<file path="config.mk">
export PLATFORM = asap7
export DESIGN_NAME = apb_controller
export DESIGN_NICKNAME = d
export VERILOG_FILES = /design/src/rtl/apb_bridge_pkg.sv /design/src/rtl/apb_controller.sv
export SDC_FILE = /design/constraint.sdc
export NUM_CORES = 1
export LEC_CHECK = 0
export BUFFER_PORTS_ARGS = -buffer_cell BUFx2_ASAP7_75t_R
export CORE_ASPECT_RATIO = 1.5
export CORE_UTILIZATION = 49
export CORNER = BC
export DETAILED_ROUTE_END_ITERATION = 10
export PLACE_DENSITY_LB_ADDON = 0.08
export SYNTH_ARGS = -nofsm -noshare
export SYNTH_HDL_FRONTEND = slang
export SYNTH_SLANG_ARGS = --single-unit
export TNS_END_PERCENT = 20
</file>
<file path="constraint.sdc">
# times in ps, capacitances in fF
create_clock -name hclk -period 275 [get_ports hclk]
set_clock_uncertainty 10 [all_clocks]
set_input_delay 0 -clock hclk [delete_from_list [all_inputs] [get_ports hclk]]
set_output_delay 0 -clock hclk [all_outputs]
set_load 5 [all_outputs]
</file>
<file path="src/rtl/apb_bridge_pkg.sv">
// -----------------------------------------------------------------------------
// apb_bridge_pkg
// Shared definitions for the AHB2APB bridge:
//   - default address/data widths
//   - APB controller state encoding
//   - base/limit constants of the three APB slave regions
//   - decodeSel(): maps an address to a one-hot 3-bit slave select
// No ports (package).
// -----------------------------------------------------------------------------
package apb_bridge_pkg;

    localparam int DEF_ADDR_W = 32;
    localparam int DEF_DATA_W = 32;

    typedef enum logic [2:0] {
        ST_IDLE     = 3'd0,
        ST_WWAIT    = 3'd1,
        ST_READ     = 3'd2,
        ST_WRITE    = 3'd3,
        ST_WRITEP   = 3'd4,
        ST_RENABLE  = 3'd5,
        ST_WENABLE  = 3'd6,
        ST_WENABLEP = 3'd7
    } apb_state_e;

    localparam logic [31:0] REGION0_BASE  = 32'h8000_0000;
    localparam logic [31:0] REGION0_LIMIT = 32'h83FF_FFFF;
    localparam logic [31:0] REGION1_BASE  = 32'h8400_0000;
    localparam logic [31:0] REGION1_LIMIT = 32'h87FF_FFFF;
    localparam logic [31:0] REGION2_BASE  = 32'h8800_0000;
    localparam logic [31:0] REGION2_LIMIT = 32'h8BFF_FFFF;

    // Addresses outside all three regions select no slave; the transfer
    // still runs through SETUP/ACCESS with pselx = 0.
    function automatic logic [2:0] decodeSel(input logic [31:0] addr);
        logic [2:0] sel;
        sel = 3'b000;
        if (addr >= REGION0_BASE && addr <= REGION0_LIMIT) begin
            sel = 3'b001;
        end else if (addr >= REGION1_BASE && addr <= REGION1_LIMIT) begin
            sel = 3'b010;
        end else if (addr >= REGION2_BASE && addr <= REGION2_LIMIT) begin
            sel = 3'b100;
        end
        return sel;
    endfunction

endpackage

</file>
<file path="src/rtl/apb_controller.sv">
// -----------------------------------------------------------------------------
// apb_controller
// APB side of the AHB2APB bridge. Takes the qualified transfer (valid) and the
// pipelined AHB address/data/direction from the AHB slave interface, runs the
// APB SETUP -> ACCESS sequence and stalls the AHB master through hready_out
// while an APB transfer is in flight. All outputs are registered.
//
// Ports:
//   hclk, hreset          clock, synchronous active-high reset
//   valid                 qualified AHB transfer
//   hwrite, hwrite_reg    current / 1-cycle delayed AHB direction
//   haddr, haddr1, haddr2 current / 1-cycle / 2-cycle delayed AHB address
//   hwdata, hwdata1       current / 1-cycle delayed AHB write data
//   pready                (only with APB_PREADY_EN) APB slave ready
//   pwrite, penable, pselx, paddr, pwdata   APB master signals
//   hready_out            0 stalls the AHB master
//
// Configuration macro: APB_PREADY_EN
//   undefined: ACCESS always lasts one cycle, no pready port.
//   defined:   ACCESS is extended while pready = 0, with hready_out held low.
// -----------------------------------------------------------------------------
module apb_controller
    import apb_bridge_pkg::*;
#(
    parameter int ADDR_W = DEF_ADDR_W,
    parameter int DATA_W = DEF_DATA_W
) (
    input  logic              hclk,
    input  logic              hreset,
    input  logic              valid,
`ifdef APB_PREADY_EN
    input  logic              pready,
`endif
    input  logic              hwrite,
    input  logic              hwrite_reg,
    input  logic [ADDR_W-1:0] haddr,
    input  logic [ADDR_W-1:0] haddr1,
    input  logic [ADDR_W-1:0] haddr2,
    input  logic [DATA_W-1:0] hwdata,
    input  logic [DATA_W-1:0] hwdata1,
    output logic              pwrite,
    output logic              penable,
    output logic [2:0]        pselx,
    output logic [ADDR_W-1:0] paddr,
    output logic [DATA_W-1:0] pwdata,
    output logic              hready_out
);

    apb_state_e        state_q, state_d;
    logic              pwrite_q, pwrite_d;
    logic              penable_q, penable_d;
    logic [2:0]        pselx_q, pselx_d;
    logic [ADDR_W-1:0] paddr_q, paddr_d;
    logic [DATA_W-1:0] pwdata_q, pwdata_d;
    logic              hready_q, hready_d;

    logic accessDone;
    logic enableHready;

`ifdef APB_PREADY_EN
    assign accessDone   = pready;
    assign enableHready = 1'b0;
`else
    assign accessDone   = 1'b1;
    assign enableHready = 1'b1;
`endif

    // Next state is chosen first; the output loads then depend on the state
    // being entered (and, for WRITE/WRITEP, on where we came from, since a
    // write pipelined behind WENABLEP has its address two cycles back).
    always_comb begin
        state_d   = state_q;
        pwrite_d  = pwrite_q;
        penable_d = penable_q;
        pselx_d   = pselx_q;
        paddr_d   = paddr_q;
        pwdata_d  = pwdata_q;
        hready_d  = hready_q;

        case (state_q)
            ST_IDLE: begin
                if (valid && !hwrite)     state_d = ST_READ;
                else if (valid && hwrite) state_d = ST_WWAIT;
            end
            ST_WWAIT:   state_d = valid ? ST_WRITEP : ST_WRITE;
            ST_READ:    state_d = ST_RENABLE;
            ST_WRITE:   state_d = valid ? ST_WENABLEP : ST_WENABLE;
            ST_WRITEP:  state_d = ST_WENABLEP;
            ST_RENABLE, ST_WENABLE: begin
                if (accessDone) begin
                    if (valid && !hwrite)     state_d = ST_READ;
                    else if (valid && hwrite) state_d = ST_WWAIT;
                    else                      state_d = ST_IDLE;
                end
            end
            ST_WENABLEP: begin
                if (accessDone) begin
                    if (!hwrite_reg) state_d = ST_READ;
                    else if (valid)  state_d = ST_WRITEP;
                    else             state_d = ST_WRITE;
                end
            end
            default: state_d = ST_IDLE;
        endcase

        case (state_d)
            ST_READ: begin
                paddr_d   = haddr;
                pwrite_d  = 1'b0;
                pselx_d   = decodeSel(32'(haddr));
                penable_d = 1'b0;
                hready_d  = 1'b0;
            end
            ST_WRITE, ST_WRITEP: begin
                if (state_q == ST_WENABLEP) begin
                    paddr_d  = haddr2;
                    pwdata_d = hwdata1;
                    pselx_d  = decodeSel(32'(haddr2));
                end else begin
                    paddr_d  = haddr1;
                    pwdata_d = hwdata;
                    pselx_d  = decodeSel(32'(haddr1));
                end
                pwrite_d  = 1'b1;
                penable_d = 1'b0;
                hready_d  = 1'b0;
            end
            ST_RENABLE, ST_WENABLE, ST_WENABLEP: begin
                penable_d = 1'b1;
                hready_d  = enableHready;
            end
            default: begin
                pselx_d   = 3'b000;
                penable_d = 1'b0;
                hready_d  = 1'b1;
            end
        endcase
    end

    // State and all output registers; reset wins even mid-transfer.
    always_ff @(posedge hclk) begin
        if (hreset) begin
            state_q   <= ST_IDLE;
            pwrite_q  <= 1'b0;
            penable_q <= 1'b0;
            pselx_q   <= 3'b000;
            paddr_q   <= '0;
            pwdata_q  <= '0;
            hready_q  <= 1'b1;
        end else begin
            state_q   <= state_d;
            pwrite_q  <= pwrite_d;
            penable_q <= penable_d;
            pselx_q   <= pselx_d;
            paddr_q   <= paddr_d;
            pwdata_q  <= pwdata_d;
            hready_q  <= hready_d;
        end
    end

    assign pwrite     = pwrite_q;
    assign penable    = penable_q;
    assign pselx      = pselx_q;
    assign paddr      = paddr_q;
    assign pwdata     = pwdata_q;
    assign hready_out = hready_q;

endmodule

</file>
==> reports/results.tsv, run 1 <==
metric	value	unit
grt_pass1_wl	3.12	mm
core	132	um^2
min_period_over_period	95.3	%
track_usage	12.8	%
clk_pin_slew	20	ps
cts_resized	0	
powerDensity	22700	mW/mm^2
min_path_type	in2reg	
maxCapViolations	0	
start_kind	register	
cp_max_fo	35	
synthArstFlopShare	0	%
wl	1.98	mm
arrival	298	ps
synth-seq-cells	73	
setup_viol	0	
fin_util	74.7	%
cp_cell_sequence	NOR3x2 -> BUFx3 -> AND2x4 -> OR3x1 -> OA211x2 -> BUFx2 -> OA21x2	
syn2layout_area_growth	50.4	%
seq_area_frac_synth	32.5	%
ios	235	
fin_nets	1087	
fp.dieArea	185	um^2
critical-path-slowest-cell	DFFHQNx1	
dp_slack	30.4	ps
drt-pass1-iter-count	5	
drc_errors	0	
rsz0062_at_grt	false	
clock-sinks	73	
final_hold_viol_count	0	
status	complete, no violations	
drt-initial-drc-count	245	
num_rows	52	
clock_path_buffers	2	
vias	6925	
relSlewSlack	74.3	%
synth_area_per_cell	0.124	um^2
seq_area	21.3	um^2
dp_hpwl	1.36	mm
r2r_setup_slack	13	ps
cpPeakStageDelay	69	ps
synth_ff_type	DFFHQNx1	
clkLatencyLatePin	47	ps
whs	2.07	ps
cts_buffers	9	
grt.overflow.total	0	
wl_per_cell	1.92	um
tns	0	ps
grt_pass1_vias	6905	
end_kind	register	
period_needed	262	ps
synth.cell_area	65.5	um^2
htreeDepth	3	
fillers	701	
leakagePower	66.8	nW
die_h	16.2	um
postSynthCellCount	529	
crit_type	reg2reg	
vias_per_cell	6.72	
required	311	ps
yosysWarnings	1	
die_x	11.4	um
worstMarginPinSlew	82.4	ps
fmax	3820	MHz
power	2.24	mW
irDropWorstVdd	7230	uV
final_common_cell	BUFx2	
timing.final.ws_setup	13.0	ps
path_delay_family	simple AND/OR/NAND/NOR gates	
port_buffers	234	
cts_tree	done	
drive_gt1_share	69.1	%
place_congestion	0.559	
mostFrequentLayoutCells	BUFx2 (416), INVx1 (80), DFFHQNx1 (73)	
grt_max_degree	43	
root_buffer	BUFx4	
multi_input_area	35.8	um^2
synth_nets	694	
crit_buf_inv	2	
report.final.slew_viol_count	0	
start_util	49.6	%
diodes	0	
final_antenna_net_count	0	
ys_types	39	
-- cell families after synthesis --
group | Yosys count | synth area share (%)
DFF | 73 | 32.5
adders and majority gates | 1 | 0.200
buffers and inverters | 136 | 12.8
AOI/OAI and AO/OA | 186 | 35.6
and+or+nand+nor | 133 | 18.8
-- synth_stat cells, drive strengths merged, types with 2 or more instances --
master | count | area share (%)
AO21 | 7 | 0.93
OR5 | 2 | 0.36
OR2 | 3 | 0.40
AOI211 | 2 | 0.53
AND2 | 41 | 5.7
BUF | 53 | 7.2
OA211 | 67 | 12
AOI21 | 2 | 0.36
AO22 | 2 | 0.42
AND3 | 35 | 4.7
AO221 | 33 | 7.3
AOI22 | 2 | 0.45
NOR2 | 2 | 0.36
OR4 | 5 | 0.78
OA21 | 36 | 5.6
DFFHQN | 73 | 33
NAND2 | 6 | 0.98
OR3 | 35 | 4.7
AND4 | 2 | 0.31
OA22 | 30 | 6.7
INV | 83 | 5.6
-- power breakdown --
group | switching, mW | internal [mW] | leakage, nW
Sequential | 0.0493 | 0.611 | 11.9
Combinational | 0.597 | 0.592 | 52.7
Clock | 0.157 | 0.230 | 2.25
-- final timing paths --
kind,start,endpoint,cells past startpoint
max,state_q[1],paddr[25],7
min reg2reg,pwdata[20],pwdata[20],2
min,hwdata[7],pwdata[7],5
max reg2reg,state_q[1],paddr[25],7
-- metal layers --
metal	part of all wire [%]	routed length, um	global-route usage [%]
M2	32	632	23.8
M3	51	1010	27.9
M4	10	206	4.55
M5	6.6	130	5.60
M6	0	0	0
M7	0	0	0
-- area by class of cell --
type	count	share of cell area, %
multi-input combinational	320	36.3
timing repair buffer	435	32.7
sequential	73	21.6
inverter	83	3.75
tap	104	3.08
clock buffer	13	2.29
clock inverter	3	0.266
-- flip-flops by register name, summed over array words and instances, names as in the netlist --
signal and cells:
paddr 32, pwdata 32, pselx 3, state_q 3, hready_out 1, penable 1
pwrite 1
-- worst register-to-register path, stage delays in order, from the launching register on --
cell	delay (ps)
DFFHQNx1	69
NOR3x2	23
BUFx3	27
AND2x4	27
OR3x1	50
OA211x2	27
BUFx2	14
OA21x2	16
-- stage by stage --
step                      instances  area (um^2)
after global placement          833         82.7
final                          1031         98.5
after global routing           1031         98.5
after floorplan                 529         65.5
after CTS                      1020         97.7
after detailed placement        833         82.7
-- timing repair --
| action | in CTS | in global routing |
|---|---|---|
| hold endpoints to repair | 72 | 7 |
| setup buffers | 0 | 0 |
| hold buffers | 171 | 11 |
| setup endpoints to repair | 0 | 0 |
Power figures use the tool's default switching activity.
==> run 2, diff against run 1 <==
--- a/config.mk
+++ b/config.mk
@@ -11,6 +11,7 @@
 export CORNER = BC
 export DETAILED_ROUTE_END_ITERATION = 10
 export PLACE_DENSITY_LB_ADDON = 0.08
+export SETUP_SLACK_MARGIN = 40.0
 export SYNTH_ARGS = -nofsm -noshare
 export SYNTH_HDL_FRONTEND = slang
 export SYNTH_SLANG_ARGS = --single-unit
==> constraint.sdc (replaced) <==
# times in ps, capacitances in fF
create_clock -name hclk -period 280 [get_ports hclk]
set_clock_uncertainty 10 [all_clocks]
set_input_delay 0 -clock hclk [delete_from_list [all_inputs] [get_ports hclk]]
set_output_delay 0 -clock hclk [all_outputs]
set_load 5 [all_outputs]
==> run 2 against run 1 <==
Net effect:
- combinational power about the same
- critical path depth up 1
- fmax up 11%
- final cell count up 3.9%
- sequential cell count unchanged
- non-clock buffer count up 40
- critical path type unchanged
- critical endpoint is now paddr[6]
==> reports/results.tsv, run 2 (synthesis gave the netlist of run 1 again) <==
metric	value	unit
grt_pass1_vias	6881	
drc_errors	0	
fin_nets	1127	
grt_max_degree	47	
die_h	16.2	um
cp_max_fo	36	
vias	7174	
m2_length	643	um
dp_hpwl	1.36	mm
vias_per_cell	6.70	
min_period_over_period	84.7	%
leakagePower	70.3	nW
arrival	274	ps
mostFrequentLayoutCells	BUFx2 (451), INVx1 (80), DFFHQNx1 (70)	
fmax	4220	MHz
final_hold_viol_count	0	
irDropWorstVdd	8220	uV
powerDensity	22100	mW/mm^2
r2r_setup_slack	43	ps
syn2layout_area_growth	55.8	%
wl_m4	210	um
r2r-end	paddr[6]	
report.final.slew_viol_count	0	
final_antenna_net_count	0	
start_kind	register	
holdPathStages	5	
crit_end	paddr[6]	
grt.overflow.total	0	
end_kind	register	
wl_per_cell	1.90	um
grt_pass1_wl	3.11	mm
power	2.26	mW
place_congestion	0.551	
drt-initial-drc-count	187	
clock-sinks	73	
clkLatencyLatePin	48	ps
ios	235	
drt-pass1-iter-count	4	
final_common_cell	BUFx2	
root_buffer	BUFx4	
setup_viol	0	
required	317	ps
status	complete, no violations	
worstMarginPinSlew	74.3	ps
num_rows	52	
wl_m3	1.05	mm
r2r_start	state_q[2]	
rsz0062_at_grt	false	
die_x	11.4	um
min_path_type	in2reg	
clk_pin_slew	19	ps
drive_gt1_share	70.7	%
maxCapViolations	0	
diodes	0	
tns	0	ps
critPathLaunch	state_q[2]	
rr_worst_depth	8	
period_needed	237	ps
crit_type	reg2reg	
relSlewSlack	76.8	%
track_usage	12.7	%
wl	2.04	mm
start_util	49.6	%
port_buffers	234	
fin_util	77.3	%
cts_buffers	9	
core	132	um^2
whs	1.79	ps
htreeDepth	3	
cts_tree	done	
clock_path_buffers	2	
fp.dieArea	185	um^2
[run 2: cell types whose count changed in the layout (fill, tap and decap cells not counted), moves of 2 or more]
cell      delta
DFFHQNx2     +3
DFFHQNx1     -3
BUFx6f       +2
BUFx3        +3
BUFx2       +35
[run 2: final cells by class]
type                            instances  area [um^2]
Clock buffer                           14         2.70
Clock inverter                          2        0.175
Fill cell                             652         29.9
Inverter                               83         3.69
Multi-Input combinational cell        320         35.8
Sequential cell                        73         21.3
Tap cell                              104         3.03
Timing Repair Buffer                  475         35.3
[run 2: timing repair]
action,in CTS,in global routing
hold buffers,171,46
gates resized for setup,3,1
endpoints found under the setup margin,67,24
pin swaps,1,0
hold endpoints to repair,72,24
setup buffers,3,5
[run 2: worst min path at each step]
stage,start,endpoint
after floorplan,hreset,hready_out
after global placement,hreset,hready_out
after detailed placement,hreset,hready_out
after CTS,haddr1[30],pselx[2]
after global routing,haddr[7],paddr[7]
final,haddr[18],paddr[18]
[run 2: layer usage]
layer | track usage [%] | up-vias
M7 | 0 | -
M6 | 0 | 0
M5 | 5.74 | 2
M4 | 4.72 | 148
M3 | 27.6 | 596
M2 | 23.8 | 3653
M1 | - | 2775
[run 2: stage by stage]
stage | setup WS [ps] | instances | area (um^2)
3_3_place_gp | 24.4 | 830 | 82.6
6_report | 42.9 | 1071 | 102
2_1_floorplan | 66.2 | 529 | 65.5
4_1_cts | 42.9 | 1020 | 98.2
3_5_place_dp | 16.5 | 830 | 82.6
5_1_grt | 39.4 | 1071 | 102
[run 2: report_power, final]
part | internal [mW] | total (mW) | switching [mW]
Combinational | 0.590 | 1.18 | 0.593
Sequential | 0.601 | 0.647 | 0.0453
Clock | 0.271 | 0.428 | 0.157
[run 2: critical path, stage by stage (launching register included)]
cell and delay, ps:
DFFHQNx2 49, BUFx3 20, NOR3x2 12, NAND2x2 19, BUFx6f 23, OA22x2 28, OA211x2 25, BUFx2 14
OA21x2 16
